==> src/rtl/pwm_decoder_pkg.sv <==
// Shared PWM drive-path definitions: direction codes and default timing,
// common to the motor PWM driver and this receive-side decoder.
package pwm_decoder_pkg;

  typedef enum logic [1:0] {
    DIR_BRAKE = 2'b00,
    DIR_FWD   = 2'b01,
    DIR_REV   = 2'b10
  } dir_t;

  typedef enum logic [1:0] {
    ST_IDLE = 2'b00,
    ST_MEAS = 2'b01,
    ST_FLT  = 2'b10
  } state_t;

  typedef enum logic [1:0] {
    REQ_DEC = 2'b00,
    REQ_TMO = 2'b01,
    REQ_FLT = 2'b10
  } req_kind_t;

  localparam int DEF_SD      = 5;
  localparam int DEF_PERIOD  = 51;
  localparam int DEF_TIMEOUT = 102;

  // Level k is reached when (width-1) >= k*SD - SD/2, i.e. nearest-step rounding.
  function automatic int level_thr(input int k, input int sd);
    return k * sd - sd / 32'sd2;
  endfunction

endpackage

==> src/rtl/pwm_edge_sync.sv <==
// Two-flop synchronizer plus history flop for one PWM line, giving the
// synchronized level and single-clock rise/fall strobes.
module pwm_edge_sync (
  input  logic clk,
  input  logic rst,
  input  logic line,
  output logic level,
  output logic rise,
  output logic fall
);

  logic s1_r;
  logic s2_r;
  logic p_r;
  logic seen_r;
  logic armed_r;

  // Synchronizer, history flop and arm flag (a line high across reset must go low first)
  always_ff @(posedge clk) begin
    if (rst) begin
      s1_r    <= 1'b0;
      s2_r    <= 1'b0;
      p_r     <= 1'b0;
      seen_r  <= 1'b0;
      armed_r <= 1'b0;
    end else begin
      s1_r    <= line;
      s2_r    <= s1_r;
      p_r     <= s2_r;
      seen_r  <= 1'b1;
      armed_r <= armed_r | (seen_r & ~s1_r);
    end
  end

  assign level = s2_r;
  assign rise  = s2_r & ~p_r & armed_r;
  assign fall  = ~s2_r & p_r;

endmodule

==> src/rtl/pwm_decoder.sv <==
// Receive-side PWM decoder: measures pulse high time on the two direction lines
// and recovers direction/speed, flagging line faults and timing out to brake.
module pwm_decoder
  import pwm_decoder_pkg::*;
#(
  parameter int SD      = DEF_SD,
  parameter int PERIOD  = DEF_PERIOD,
  parameter int TIMEOUT = DEF_TIMEOUT,
  parameter int CW      = 16
) (
  input  logic          clk,
  input  logic          rst,
  input  logic          pwm_in1,
  input  logic          pwm_in2,
  output logic [1:0]    choose,
  output logic [1:0]    speed,
  output logic          valid,
  output logic          fault,
  output logic [CW-1:0] width
);

  localparam logic [CW-1:0] W_ZERO   = {CW{1'b0}};
  localparam logic [CW-1:0] W_ONE    = {{(CW-1){1'b0}}, 1'b1};
  localparam logic [CW-1:0] W_MAX    = {CW{1'b1}};
  localparam logic [CW-1:0] PERIOD_W = CW'(PERIOD);
  localparam logic [CW-1:0] TMO_W    = CW'(TIMEOUT);
  localparam logic [CW-1:0] TMO_M1   = CW'(TIMEOUT - 1);
  localparam logic [CW-1:0] THR1     = CW'(level_thr(32'sd1, SD));
  localparam logic [CW-1:0] THR2     = CW'(level_thr(32'sd2, SD));
  localparam logic [CW-1:0] THR3     = CW'(level_thr(32'sd3, SD));

  logic lvl1_s, rise1_s, fall1_s;
  logic lvl2_s, rise2_s, fall2_s;

  pwm_edge_sync u_sync1 (.clk(clk), .rst(rst), .line(pwm_in1),
                         .level(lvl1_s), .rise(rise1_s), .fall(fall1_s));
  pwm_edge_sync u_sync2 (.clk(clk), .rst(rst), .line(pwm_in2),
                         .level(lvl2_s), .rise(rise2_s), .fall(fall2_s));

  state_t        state_r, state_s;
  dir_t          dir_r, dir_s;
  logic [CW-1:0] wcnt_r, wcnt_s;
  logic [CW-1:0] gap_r, gap_s;
  logic          req_vld_r, req_vld_s;
  req_kind_t     req_kind_r, req_kind_s;
  dir_t          req_dir_r;
  logic [CW-1:0] req_w_r;
  logic          lat_lvl_s, lat_fall_s, oth_lvl_s;
  logic [CW-1:0] d_s;
  logic [1:0]    lvl_s;
  logic [1:0]    choose_r, speed_r;
  logic          valid_r, fault_r;
  logic [CW-1:0] width_r;

  assign lat_lvl_s  = (dir_r == DIR_FWD) ? lvl1_s  : lvl2_s;
  assign lat_fall_s = (dir_r == DIR_FWD) ? fall1_s : fall2_s;
  assign oth_lvl_s  = (dir_r == DIR_FWD) ? lvl2_s  : lvl1_s;

  // FSM state, latched line, counters and the one-deep update request
  always_ff @(posedge clk) begin
    if (rst) begin
      state_r    <= ST_IDLE;
      dir_r      <= DIR_BRAKE;
      wcnt_r     <= W_ZERO;
      gap_r      <= W_ZERO;
      req_vld_r  <= 1'b0;
      req_kind_r <= REQ_DEC;
      req_dir_r  <= DIR_BRAKE;
      req_w_r    <= W_ZERO;
    end else begin
      state_r    <= state_s;
      dir_r      <= dir_s;
      wcnt_r     <= wcnt_s;
      gap_r      <= gap_s;
      req_vld_r  <= req_vld_s;
      req_kind_r <= req_kind_s;
      req_dir_r  <= dir_r;
      req_w_r    <= wcnt_r;
    end
  end

  // Next-state logic; update requests go through one register so valid lands at N+3
  always_comb begin
    state_s    = state_r;
    dir_s      = dir_r;
    wcnt_s     = wcnt_r;
    gap_s      = gap_r;
    req_vld_s  = 1'b0;
    req_kind_s = REQ_DEC;
    case (state_r)
      ST_IDLE: begin
        if (lvl1_s && lvl2_s) begin
          // Hold off one clock if a strobe is already in flight, keeping valid isolated
          if (!req_vld_r) begin
            state_s    = ST_FLT;
            req_vld_s  = 1'b1;
            req_kind_s = REQ_FLT;
          end else begin
            state_s = ST_IDLE;
          end
        end else if (rise1_s) begin
          state_s = ST_MEAS;
          dir_s   = DIR_FWD;
          wcnt_s  = W_ONE;
        end else if (rise2_s) begin
          state_s = ST_MEAS;
          dir_s   = DIR_REV;
          wcnt_s  = W_ONE;
        end else if (gap_r < TMO_W) begin
          gap_s = gap_r + W_ONE;
          if (gap_r == TMO_M1) begin
            req_vld_s  = 1'b1;
            req_kind_s = REQ_TMO;
          end else begin
            req_vld_s = 1'b0;
          end
        end else begin
          gap_s = gap_r;
        end
      end
      ST_MEAS: begin
        if (oth_lvl_s) begin
          state_s    = ST_FLT;
          req_vld_s  = 1'b1;
          req_kind_s = REQ_FLT;
        end else if (lat_fall_s) begin
          state_s    = ST_IDLE;
          gap_s      = W_ZERO;
          req_vld_s  = 1'b1;
          req_kind_s = REQ_DEC;
        end else if (wcnt_r > PERIOD_W) begin
          state_s    = ST_FLT;
          req_vld_s  = 1'b1;
          req_kind_s = REQ_FLT;
        end else if (lat_lvl_s && (wcnt_r != W_MAX)) begin
          wcnt_s = wcnt_r + W_ONE;
        end else begin
          wcnt_s = wcnt_r;
        end
      end
      ST_FLT: begin
        gap_s = W_ZERO;
        if (!lvl1_s && !lvl2_s) begin
          state_s = ST_IDLE;
        end else begin
          state_s = ST_FLT;
        end
      end
      default: begin
        state_s = ST_IDLE;
      end
    endcase
  end

  // Speed level from the measured width by threshold compares
  always_comb begin
    d_s = req_w_r - W_ONE;
    if (d_s >= THR3) begin
      lvl_s = 2'd3;
    end else if (d_s >= THR2) begin
      lvl_s = 2'd2;
    end else if (d_s >= THR1) begin
      lvl_s = 2'd1;
    end else begin
      lvl_s = 2'd0;
    end
  end

  // Output registers, updated only when a request is pending
  always_ff @(posedge clk) begin
    if (rst) begin
      choose_r <= 2'b00;
      speed_r  <= 2'b00;
      valid_r  <= 1'b0;
      fault_r  <= 1'b0;
      width_r  <= W_ZERO;
    end else begin
      valid_r <= req_vld_r;
      if (req_vld_r) begin
        case (req_kind_r)
          REQ_DEC: begin
            choose_r <= req_dir_r;
            speed_r  <= lvl_s;
            width_r  <= req_w_r;
            fault_r  <= 1'b0;
          end
          REQ_TMO: begin
            choose_r <= DIR_BRAKE;
            speed_r  <= 2'b00;
          end
          REQ_FLT: begin
            choose_r <= DIR_BRAKE;
            speed_r  <= 2'b00;
            fault_r  <= 1'b1;
          end
          default: begin
            choose_r <= DIR_BRAKE;
            speed_r  <= 2'b00;
          end
        endcase
      end
    end
  end

  assign choose = choose_r;
  assign speed  = speed_r;
  assign valid  = valid_r;
  assign fault  = fault_r;
  assign width  = width_r;

endmodule

==> config.mk <==
export PLATFORM = ihp-sg13g2
export DESIGN_NAME = pwm_decoder
export DESIGN_NICKNAME = d
export VERILOG_FILES = /design/src/rtl/pwm_decoder_pkg.sv /design/src/rtl/pwm_edge_sync.sv /design/src/rtl/pwm_decoder.sv
export SDC_FILE = /design/constraint.sdc
export NUM_CORES = 1
export LEC_CHECK = 0
export BUFFER_PORTS_ARGS = -buffer_cell sg13g2_buf_2
export CAP_MARGIN = 20
export CORE_MARGIN = 24
export CORE_UTILIZATION = 35
export CTS_CLUSTER_DIAMETER = 100
export CTS_CLUSTER_SIZE = 5
export DETAILED_ROUTE_END_ITERATION = 6
export RECOVER_POWER = 100
export SYNTH_ARGS = -nofsm -noshare
export SYNTH_HDL_FRONTEND = slang
export SYNTH_HIERARCHICAL = 1
export SYNTH_SLANG_ARGS = --single-unit
==> constraint.sdc <==
create_clock -name clk -period 3 [get_ports clk]
set_input_delay 0.6 -clock clk [delete_from_list [all_inputs] [get_ports clk]]
set_output_delay 0.6 -clock clk [all_outputs]
set_load 0.05 [all_outputs]
* After elaboration in Yosys (flattened, before gate mapping)
Cells that the tools add are included.
** Storage, ports and cells
- Flip-flop bits (word level) :: 88
- Output and inout bits :: 22
** Operators by class
- Add/subtract/negate cells :: 3
- Magnitude comparators :: 5
- Equality and inequality tests :: 18
- Mux-type cells :: 55
- Bitwise gates (word level) :: 17
- Reductions and logical operators :: 17
** Operators by type and width (count)
- $mux 16 :: 13
- $pmux 16 s3 :: 1
- $mux 2 :: 18
- $add 16x1->16 const B :: 2
- $ge 16x4->1 const B :: 2
- $pmux 16 s2 :: 1
- $mux 1 :: 18
- $ne 2x2->1 const B :: 9
- $eq 16x7->1 const B :: 1
- $ge 16x2->1 const B :: 1
- $gt 16x6->1 const B :: 1
- $lt 16x7->1 const B :: 1
- $ne 16x16->1 const B :: 1
- $sub 16x1->16 const B :: 1
- $reduce_and 7->1 :: 2
- $and 1x1->1 :: 8
- $ne 4x4->1 const B :: 2
- $not 1->1 :: 7
- $pmux 2 s3 :: 1
- $reduce_and 2->1 :: 3
- $reduce_bool 2->1 :: 3
- $eq 2x1->1 const B :: 2
- $eq 2x2->1 const B :: 2
- $logic_not 2->1 :: 2
- other kinds (8) :: 13

* Depth between registers and ports, before layout
Gate-level depths: netlist (run 1).
- Depth in word-level cells :: 8
- Depth in mapped cells :: 8

* Cells and area by module
The synthesis (run 1) kept the hierarchy.
** Modules (own cells, without submodules)
- pwm_decoder :: instances 1, cells an instance 338, area an instance 6268.6 um^2, sequential area each 3870.1 um^2
- pwm_edge_sync :: instances 2, cells an instance 16, area an instance 339.3 um^2, sequential area each 244.9 um^2

* Least setup slack after synthesis (run 1)
No wires, ideal clock.
- Path type :: register to register
- Start :: register u_sync1.s2_r (netlist: u_sync1/level)
- End :: register gap_r[3]
- Library setup time :: 0.120 ns
- Data arrival time :: 1.183 ns
- Data required time :: 2.880 ns
- Path slack :: 1.697 ns
- Stages on the path, launching flop included :: 8
- Buffers on the path :: 0
- Clock period less this slack :: 1.303 ns
- Path through :: dfrbpq_1 and3_1 nor2_2 nand3_1 nor4_2 nand4_1 xor2_1 nor2_2
** On the way
- Elaborated cells on any way between the ends :: 12
- Those cells by class :: 4 x eq/ne; 2 x mux; 4 x bitwise; 2 x reduce/logical
** RTL lines
- start: declaration :: RTL line pwm_edge_sync.sv:13 : logic s2_r;
- start signal: assignment :: RTL line pwm_edge_sync.sv:28 : s2_r <= s1_r;
- $and 1x1->1 (2 in a row) :: RTL line pwm_edge_sync.sv:36 : assign rise = s2_r & ~p_r & armed_r;
- net rise1_s :: RTL line pwm_decoder.sv:32 : logic lvl1_s, rise1_s, fall1_s;
- $ne 2x2->1 (no line)
- $reduce_and 7->1 (no line)
- end signal: assignment :: RTL line pwm_decoder.sv:74 : gap_r <= gap_s;
- end: declaration :: RTL line pwm_decoder.sv:43 : logic [CW-1:0] gap_r, gap_s;
The timed path passes the listed nets, and every way through them passes these cells.
A chain may end at the register's enable or synchronous reset.

* Final worst setup path (run 1)
- Start :: register u_sync1.p_r
- End :: register gap_r[3]
** On the way
- Longest elaborated chain between the ends :: 5
- Elaborated cells on any way between the ends :: 8
- Those cells by class :: 2 x eq/ne; 1 x mux; 4 x bitwise; 1 x reduce/logical
** RTL lines
- start: declaration :: RTL line pwm_edge_sync.sv:14 : logic p_r;
- start signal: assignment :: RTL line pwm_edge_sync.sv:29 : p_r <= s2_r;
- $not 1->1 :: RTL line pwm_edge_sync.sv:36
- $and 1x1->1 (2 in a row) :: RTL line pwm_edge_sync.sv:36
- net rise1_s :: RTL line pwm_decoder.sv:32
- $ne 2x2->1 (no line)
- $reduce_and 7->1 (no line)
The timed path passes the listed nets, and every way through them passes these cells.

==> results of run 1 <==
layout make-up:
cell class	count	area, um2	share of cell area
clock buffers	17	749.3	0.08785
clock inverters	7	38.10	0.004467
inverters	13	70.76	0.008296
multi-input cells	254	2342	0.2746
flip-flops and latches	89	4360	0.5112
tie cells	89	645.9	0.07573
repair buffers	44	323.0	0.03786
how the worst min path moves through the flow:
| stage | startpoint | to | slack, ps | depth (start not counted) |
|---|---|---|---|---|
| final | u_sync2/s1_r$_SDFF_PP0_ | u_sync2/level$_SDFF_PP0_ | 270 | 1 |
| after global placement | u_sync1/s1_r$_SDFF_PP0_ | u_sync1/level$_SDFF_PP0_ | 260 | 1 |
| after CTS | u_sync2/s1_r$_SDFF_PP0_ | u_sync2/level$_SDFF_PP0_ | 270 | 1 |
| after floorplan | u_sync1/s1_r$_SDFF_PP0_ | u_sync1/level$_SDFF_PP0_ | 250 | 1 |
| after detailed placement | u_sync2/s1_r$_SDFF_PP0_ | u_sync2/level$_SDFF_PP0_ | 260 | 1 |
| after global routing | gap_r[11]$_SDFFE_PP0P_ | gap_r[11]$_SDFFE_PP0P_ | 280 | 1 |
worst register-to-register path: stages, from the launching register on:
cell and delay [ps]:
dfrbpq_1 170, inv_1 40, and3_1 100, nor2_1 190, nand3_1 180, nor4_1 520, nand4_1 240, xor2_1 150
nor2_2 50
state kept, by name, summed over array words and instances, names as in the netlist, 16 cells and up:
signal and count:
req_w_r 16, width 16, wcnt_r 16, gap_r 16
metrics by stage:
step           hold WS, ps  utilization  instance area [um2]
2_1_floorplan        251.3            -                 7571
3_3_place_gp         258.5       0.4084                 7816
3_5_place_dp         260.9       0.4084                 7816
4_1_cts              268.9       0.4496                 8604
5_1_grt              280.6       0.4457                 8529
6_report             267.1       0.4457                 8529
power by group through the flow:
stage / clock network (mW) / registers, mW / logic, mW
global route: 1.25 / 1.63 / 0.0813
global placement: 0 / 1.65 / 0.0700
detailed placement: 0 / 1.65 / 0.0704
finish: 1.18 / 1.63 / 0.0711
floorplan: 0 / 1.65 / 0.0559
CTS: 1.21 / 1.63 / 0.0709
kinds of logic (layout without fill, tap and decap cells):
logic type      count (synthesis)  count (layout)  synth area share
compound gates                 56              56           0.07729
flops                          89              89            0.6276
xor+xnor                        6               6           0.01254
buf+inv                        24              81           0.02742
mux                             5               5           0.01306
other cells                     3              89          0.003134
simple gates                  187             187            0.2390
layer usage:
layer / track usage / up-vias / part of all wire
Metal5: 0 / - / 0
Metal4: 0 / 0 / 0.0079
Metal3: 0.06838 / 24 / 0.45
Metal2: 0.09748 / 1155 / 0.54
Metal1: - / 1490 / -
placed cells by master, fill, tap and decap left out, types with 2 or more instances in the layout:
cell type / n
dfrbpq_1: 89
tiehi: 89
nand2_1: 49
buf_1: 42
a21oi_1: 33
nor2_1: 29
nor2b_1: 29
and2_1: 23
inv_1: 20
buf_16: 16
o21ai_1: 15
nand2b_1: 13
nor4_1: 9
nor3_1: 8
nand3_1: 6
xor2_1: 6
mux2_1: 5
or2_1: 5
or3_1: 4
nand4_1: 3
a22oi_1: 3
a21o_1: 2
or4_1: 2
buf_2: 2
and3_1: 2
a21oi_2: 2
==> run_results.csv, run 1 <==
group,metric,value,unit
critical_path,crit_path_end_kind,"flip-flop",
cts,cts-buffers-inserted,17,
die,tap_cells,0,
grt,grtUsageTotal,0.04072,
grt,grt_start_max_net_pins,17,
drt,drtIter0Drc,122,
critical_path,required,3170,ps
run_status,failed_checks,"fanout limit",
placement,dp_slack,1483,ps
placement,gp_congestion,0.4974,
grt,grt_pass1_vias,2846,
drt,via_per_inst,5.203,
critical_path,max_stage_delay,520,ps
timing,layout_min_cycle_time,1760,ps
cts,cts_setup_buffers,0,
power_and_ir_drop,switching_power,0.4288,mW
cts,holdBufCountCts,0,
critical_path,cp_max_fo,8,
finish,antennaDiodeCount,0,
drt,vias,2669,
critical_path,crit_buf_inv,1,
logic_synthesis,netlist_area,6947,um2
drt,wl_metal3,4651,um
finish,nNetsFinal,512,
flow_run,max-cap-violations,0,
drt,drc,0,
grt,grt_pass1_wl,16710,um
run_status,status,"complete, but fails checks",
grt,grt_overflow,0,
die,pin_count,26,
logic_synthesis,synth.area.top_cells,"dfrbpq_1, nand2_1, a21oi_1, nor2b_1, and2_1",
cts,clockBufferDepth,2,
die,core_area,19140,um2
logic_synthesis,ys_ff_latch,89,
power_and_ir_drop,seq_power_share,0.567,
timing,fin_worst_skew,6.271,ps
cts,cts_resized,0,
finish,num-fill-cells,1143,
cts,cts.sinks,89,
drt,wl_per_cell,19.94,um
critical_path,crit_start,"u_sync1/p_r$_SDFF_PP0_",
placement,dp.final_hpwl,7687,um
cts,clk_pin_slew,30,ps
die,initial_core_util,0.3630,
cts,cts_root_buf,"buf_8",
critical_path,cp-endpoint,"gap_r[3]$_SDFFE_PP0P_",
logic_synthesis,synth_top_cell_area_share,0.6276,
logic_synthesis,ys_seq_area_frac,0.6276,
logic_synthesis,yosys-top-cells-count,"dfrbpq_1, nand2_1, a21oi_1, nor2b_1, nor2_1",
finish,stdcell_count,513,
timing,hold_violations,0,
cts,cts-htree-levels,4,
power_and_ir_drop,powerDensity,337.9,nW/um2
logic_synthesis,synth_area_per_cell,18.78,um2
power_and_ir_drop,total_power,2.882,mW
logic_synthesis,synth_ff_type,"dfrbpq_1",
power_and_ir_drop,combPwrFrac,0.025,
cts,worstSkewPairLatency,290,ps
logic_synthesis,yosysMostFrequentCell,"dfrbpq_1",
timing,period_share,0.5867,
timing,max_slew_margin,0.7669,
critical_path,worst-path-stages,8,
finish,drive_above_1_share,0.04678,
drt,ant_nets,0,
critical_path,r2r_cells,8,
power_and_ir_drop,clkPwrFrac,0.408,
timing,finalSetupViolCount,0,
critical_path,path_class,"reg2reg",
logic_synthesis,synth_top_cell_by_area,"dfrbpq_1",
logic_synthesis,ys_types,33,
power_and_ir_drop,switching_share,0.1488,
die,die_h,188.9,um
timing,setup_slack,1240,ps
critical_path,regToRegSetupSlack,1240,ps
drt,drt-metal2-wl,5494,um
critical_path,r2r-end,"gap_r[3]$_SDFFE_PP0P_",
die,placementRows,36,
power_and_ir_drop,p_int,2.452,mW
critical_path,crit_slowest_cell,"nor4_1",
timing,rsz0062_at_grt,"no",
hold_path,worstHoldPathType,"reg2reg",
die,die_area,35680,um2
critical_path,cp_data_arrival_time,1930,ps
placement,post-place-cells,489,
drt,wl,10230,um
logic_synthesis,synthCells,370,
timing,fmax,568.2,MHz
cts,tritoncts,"built",
critical_path,r2r_start,"u_sync1/p_r$_SDFF_PP0_",
timing,final_max_slew_viol_count,0,
power_and_ir_drop,ir_worst_vdd,3.611,mV
timing,fanout_violations,1,
timing,finalSetupTns,0,ps
placement,port_buffers,25,
finish,area_growth,22.77,%
drt,dr_wl_metal4,81,um
power_and_ir_drop,p_leak,702.9,nW
grt,antenna_found_initial,0,
drt,dr.pass1.iters,4,
critical_path,path_delay_family,"simple AND/OR/NAND/NOR gates",
logic_synthesis,yosys_warnings,5,
critical_path,critPathLaunchType,"flip-flop",
critical_path,path_cells,"inv_1, and3_1, nor2_1, nand3_1, nor4_1, nand4_1, xor2_1, nor2_2",
die,die_w,188.9,um
timing,worst_pin_slew,584.4,ps
Power figures use the tool's default switching activity.
==> inputs of run 2 (changes only) <==
==> constraint.sdc (replaced) <==
create_clock -name clk -period 1.7 [get_ports clk]
set_input_delay 0.34 -clock clk [delete_from_list [all_inputs] [get_ports clk]]
set_output_delay 0.34 -clock clk [all_outputs]
set_load 0.05 [all_outputs]
==> run_results.csv, run 2 (synthesized netlist as in run 1, its figures left out) <==
group,metric,value,unit
placement,placed_area,7840,um2
timing,fmax,698.7,MHz
die,placementRows,36,
drt,dr_wl_metal4,191,um
run_status,status,"complete, but fails checks",
drt,dr.pass1.iters,4,
die,core_area,19140,um2
grt,grtUsageTotal,0.04072,
power_and_ir_drop,p_leak,704.2,nW
cts,cts.sinks,89,
drt,vias,2718,
finish,drive_above_1_share,0.04845,
critical_path,path_class,"reg2reg",
cts,worstSkewPairLatency,290,ps
finish,nNetsFinal,515,
placement,port_buffers,25,
critical_path,required,1870,ps
grt,grt_pass1_vias,2724,
timing,whs,200.8,ps
power_and_ir_drop,total_power,5.068,mW
finish,area_growth,23.30,%
drt,wl,10300,um
finish,layout_common_cells,"dfrbpq_1, tiehi, nand2_1, buf_1, a21oi_1",
die,die_h,188.9,um
critical_path,cp_max_fo,7,
timing,fanout_violations,1,
finish,antennaDiodeCount,0,
cts,tritoncts,"built",
drt,highest_layer,"Metal4",
die,pin_count,26,
placement,post-place-cells,492,
drt,drt-metal2-wl,5723,um
power_and_ir_drop,powerDensity,591.7,nW/um2
timing,period_share,0.8418,
cts,holdBufCountCts,0,
critical_path,cp_data_arrival_time,1600,ps
die,initial_core_util,0.3630,
drt,drc,0,
grt,grt_overflow,0,
die,tap_cells,0,
critical_path,regToRegSetupSlack,270,ps
timing,layout_min_cycle_time,1431,ps
grt,grt_start_max_net_pins,17,
power_and_ir_drop,ir_worst_vdd,47.09,mV
placement,dp_slack,287.6,ps
timing,final_max_slew_viol_count,0,
grt,grt_pass1_wl,16700,um
cts,cts-htree-levels,4,
drt,ant_nets,0,
cts,cts-buffers-inserted,17,
drt,wl_metal3,4381,um
timing,rsz0062_at_grt,"no",
timing,worst_pin_slew,365.2,ps
critical_path,r2r_cells,8,
critical_path,crit_path_end_kind,"flip-flop",
timing,finalSetupViolCount,0,
hold_path,worstHoldPathType,"in2reg",
grt,antenna_found_initial,0,
run_status,failed_checks,"fanout limit",
timing,hold_violations,0,
die,die_area,35680,um2
flow_run,max-cap-violations,0,
cts,cts_resized,0,
cts,cts_root_buf,"buf_8",
timing,finalSetupTns,0,ps
hold_path,hp-start,"pwm_in1",
finish,stdcell_count,516,
die,die_w,188.9,um
timing,max_slew_margin,0.8543,
timing,fin_worst_skew,6.810,ps
cts,clk_pin_slew,30,ps
timing,setup_slack,268.9,ps
drt,via_per_inst,5.267,
finish,num-fill-cells,1140,
placement,gp_congestion,0.5008,
hold_path,holdPathEnd,"u_sync1/s1_r$_SDFF_PP0_",
placement,dp.final_hpwl,7975,um
cts,clockBufferDepth,2,
cts,cts_setup_buffers,0,
drt,drtIter0Drc,141,
critical_path,r2r-end,"wcnt_r[12]$_SDFFE_PP0P_",
finish,fin_area,8566,um2
critical_path,critPathLaunchType,"flip-flop",
drt,wl_per_cell,19.95,um
hold_path,worstHoldPathCells,2,
finish,post-route-util,0.4476,
critical_path,r2r_start,"u_sync2/level$_SDFF_PP0_",
## run 2: changes by cell type in the layout (fill, tap and decap cells not counted), moves of 2 or more
cell / delta
nor4_1: -2
buf_1: +3
nor2_1: -2
nor4_2: +2
nor2_2: +2
## run 2: report_power, final
group          total (mW)  internal (mW)  switching [mW]
clock                2.06           1.42           0.639
combinational       0.126         0.0420          0.0842
sequential           2.88           2.87          0.0155
## run 2: worst max-delay path: stages, from the launching register on
cell and delay [ps]:
dfrbpq_1 180, buf_1 120, nor2_1 130, or2_1 110
mux2_1 160, a21oi_1 110, or2_1 130, a21oi_1 230
and2_1 150
## run 2: layout make-up
| class | instances | area, um2 | area share |
|---|---|---|---|
| inverters | 13 | 70.76 | 0.008261 |
| clock inverters | 7 | 38.10 | 0.004448 |
| multi-input cells | 254 | 2357 | 0.2752 |
| repair buffers | 47 | 344.7 | 0.04025 |
| flip-flops and latches | 89 | 4360 | 0.5090 |
| tie cells | 89 | 645.9 | 0.07541 |
| clock buffers | 17 | 749.3 | 0.08748 |
## run 2: how the worst max path moves through the flow
stage,from,end,slack (ps),cells after the start
5_1_grt,dir_r[1]$_SDFFE_PP0P_,wcnt_r[2]$_SDFFE_PP0P_,150,6
4_1_cts,u_sync2/level$_SDFF_PP0_,wcnt_r[12]$_SDFFE_PP0P_,260,8
3_5_place_dp,u_sync2/level$_SDFF_PP0_,wcnt_r[12]$_SDFFE_PP0P_,290,8
6_report,u_sync2/level$_SDFF_PP0_,wcnt_r[12]$_SDFFE_PP0P_,270,8
2_1_floorplan,u_sync1/level$_SDFF_PP0_,gap_r[3]$_SDFFE_PP0P_,400,7
3_3_place_gp,u_sync1/level$_SDFF_PP0_,wcnt_r[3]$_SDFFE_PP0P_,370,8
## run 2: layer usage
metal	up-vias	GRT usage
Metal1	1499	-
Metal2	1175	0.1060
Metal3	44	0.06174
Metal4	0	0
Metal5	-	0
==> inputs of run 3 (changes only) <==
==> constraint.sdc (replaced) <==
create_clock -name clk -period 1.3 [get_ports clk]
set_input_delay 0.26 -clock clk [delete_from_list [all_inputs] [get_ports clk]]
set_output_delay 0.26 -clock clk [all_outputs]
set_load 0.05 [all_outputs]
==> run_results.csv, run 3 (synthesized netlist as in run 1, its figures left out) <==
group,metric,value,unit
cts,cts-buffers-inserted,17,
timing,setup_slack,78.52,ps
critical_path,cp_max_fo,6,
cts,worstSkewPairLatency,290,ps
cts,clockBufferDepth,2,
finish,post-route-util,0.4598,
timing,finalSetupViolCount,0,
flow_run,max-cap-violations,0,
timing,fmax,818.7,MHz
placement,port_buffers,25,
hold_path,worstHoldPathCells,2,
drt,via_per_inst,5.225,
cts,cts_root_buf,"buf_8",
critical_path,crit_slowest_cell,"nor4_2",
grt,grt_pass1_wl,17020,um
power_and_ir_drop,powerDensity,756.6,nW/um2
placement,dp_slack,-12.80,ps
critical_path,path_delay_family,"simple AND/OR/NAND/NOR gates",
power_and_ir_drop,p_leak,692.3,nW
die,die_area,35680,um2
placement,dp.final_hpwl,7896,um
hold_path,worstHoldPathType,"in2reg",
grt,grt_start_max_net_pins,17,
drt,drt-metal2-wl,5621,um
hold_path,holdPathEnd,"u_sync2/s1_r$_SDFF_PP0_",
timing,fin_worst_skew,4.055,ps
drt,wl_metal3,4678,um
die,tap_cells,0,
timing,whs,114.4,ps
timing,fanout_violations,1,
critical_path,path_class,"reg2reg",
timing,rsz0062_at_grt,"yes",
critical_path,r2r_start,"u_sync2/level$_SDFF_PP0_",
die,initial_core_util,0.3630,
die,core_area,19140,um2
grt,antenna_found_initial,0,
timing,layout_min_cycle_time,1221,ps
run_status,failed_checks,"fanout limit",
die,die_w,188.9,um
critical_path,r2r_cells,8,
timing,final_max_slew_viol_count,0,
grt,grtUsageTotal,0.04088,
run_status,status,"complete, but fails checks",
critical_path,required,1470,ps
timing,hold_violations,0,
placement,post-place-cells,504,
drt,drc,0,
finish,stdcell_count,533,
die,die_h,188.9,um
power_and_ir_drop,total_power,6.658,mW
grt,grt_overflow,0,
critical_path,cp_data_arrival_time,1390,ps
cts,cts-htree-levels,4,
drt,wl_per_cell,19.68,um
timing,period_share,0.9396,
grt,grt_pass1_vias,2880,
die,pin_count,26,
hold_path,hp-start,"rst",
critical_path,crit_buf_inv,1,
finish,layout_commonest_cell,"tiehi",
timing,max_slew_margin,0.8642,
finish,antennaDiodeCount,0,
finish,area_growth,26.66,%
drt,drtIter0Drc,80,
finish,nNetsFinal,532,
critical_path,max_stage_delay,210,ps
cts,cts.sinks,89,
cts,tritoncts,"built",
drt,wl,10490,um
drt,vias,2785,
placement,gp_congestion,0.5026,
finish,num-fill-cells,1126,
drt,dr.pass1.iters,4,
die,placementRows,36,
power_and_ir_drop,ir_worst_vdd,11.44,mV
critical_path,path_cells,"and3_2, nor2_2, nand3_1, nor4_2, buf_2, nand2_2, xor2_1, nor2_1",
finish,drive_above_1_share,0.1257,
critical_path,critPathLaunchType,"flip-flop",
drt,dr_wl_metal4,191,um
timing,worst_pin_slew,340.6,ps
critical_path,r2r-end,"gap_r[1]$_SDFFE_PP0P_",
cts,clk_pin_slew,30,ps
finish,layout_common_cells,"tiehi, dfrbpq_1, nand2_1, buf_1, a21oi_1",
drt,ant_nets,0,
critical_path,regToRegSetupSlack,80,ps
critical_path,crit_path_end_kind,"flip-flop",
run 3: how the worst max path moves through the flow:
stage | startpoint | endpoint | slack [ps] | cells after the start
2_1_floorplan | u_sync1/level$_SDFF_PP0_ | gap_r[3]$_SDFFE_PP0P_ | 10 | 7
3_3_place_gp | u_sync1/level$_SDFF_PP0_ | wcnt_r[8]$_SDFFE_PP0P_ | 2 | 7
3_5_place_dp | u_sync2/level$_SDFF_PP0_ | wcnt_r[7]$_SDFFE_PP0P_ | -10 | 7
4_1_cts | u_sync2/level$_SDFF_PP0_ | gap_r[1]$_SDFFE_PP0P_ | 50 | 8
5_1_grt | wcnt_r[12]$_SDFFE_PP0P_ | wcnt_r[0]$_SDFFE_PP0P_ | -30 | 6
6_report | u_sync2/level$_SDFF_PP0_ | gap_r[1]$_SDFFE_PP0P_ | 80 | 8
run 3: power by group:
group,internal [mW],switching (mW)
clock network,1.86,0.850
registers,3.75,0.0221
logic,0.0645,0.114
total,5.67,0.986
run 3: routing by layer:
| layer | track usage | vias up | share of wire |
|---|---|---|---|
| Metal1 | - | 1537 | - |
| Metal3 | 0.06876 | 42 | 0.45 |
| Metal5 | 0 | - | 0 |
| Metal2 | 0.09772 | 1206 | 0.54 |
| Metal4 | 0 | 0 | 0.018 |
run 3: cell type report:
class,instances,area [um2],share of cell area
clock buffers,17,749.3,0.08515
clock inverters,7,38.10,0.004330
inverters,13,72.58,0.008247
multi-input cells,254,2415,0.2744
flip-flops and latches,89,4364,0.4959
tie cells,89,645.9,0.07340
repair buffers,64,515.3,0.05856
run 3: stage by stage:
step           cell area, um2  TNS [ps]
5_1_grt                  8800    -59.83
3_3_place_gp             7925         0
3_5_place_dp             7925    -66.24
6_report                 8800         0
4_1_cts                  8718         0
2_1_floorplan            7571         0
run 3: timing repair:
action                     in CTS  in global routing
setup endpoints to repair       7                 27
pin swaps                       0                  8
hold buffers                    0                  0
setup buffers                   0                  5
gates resized for setup         1                 14
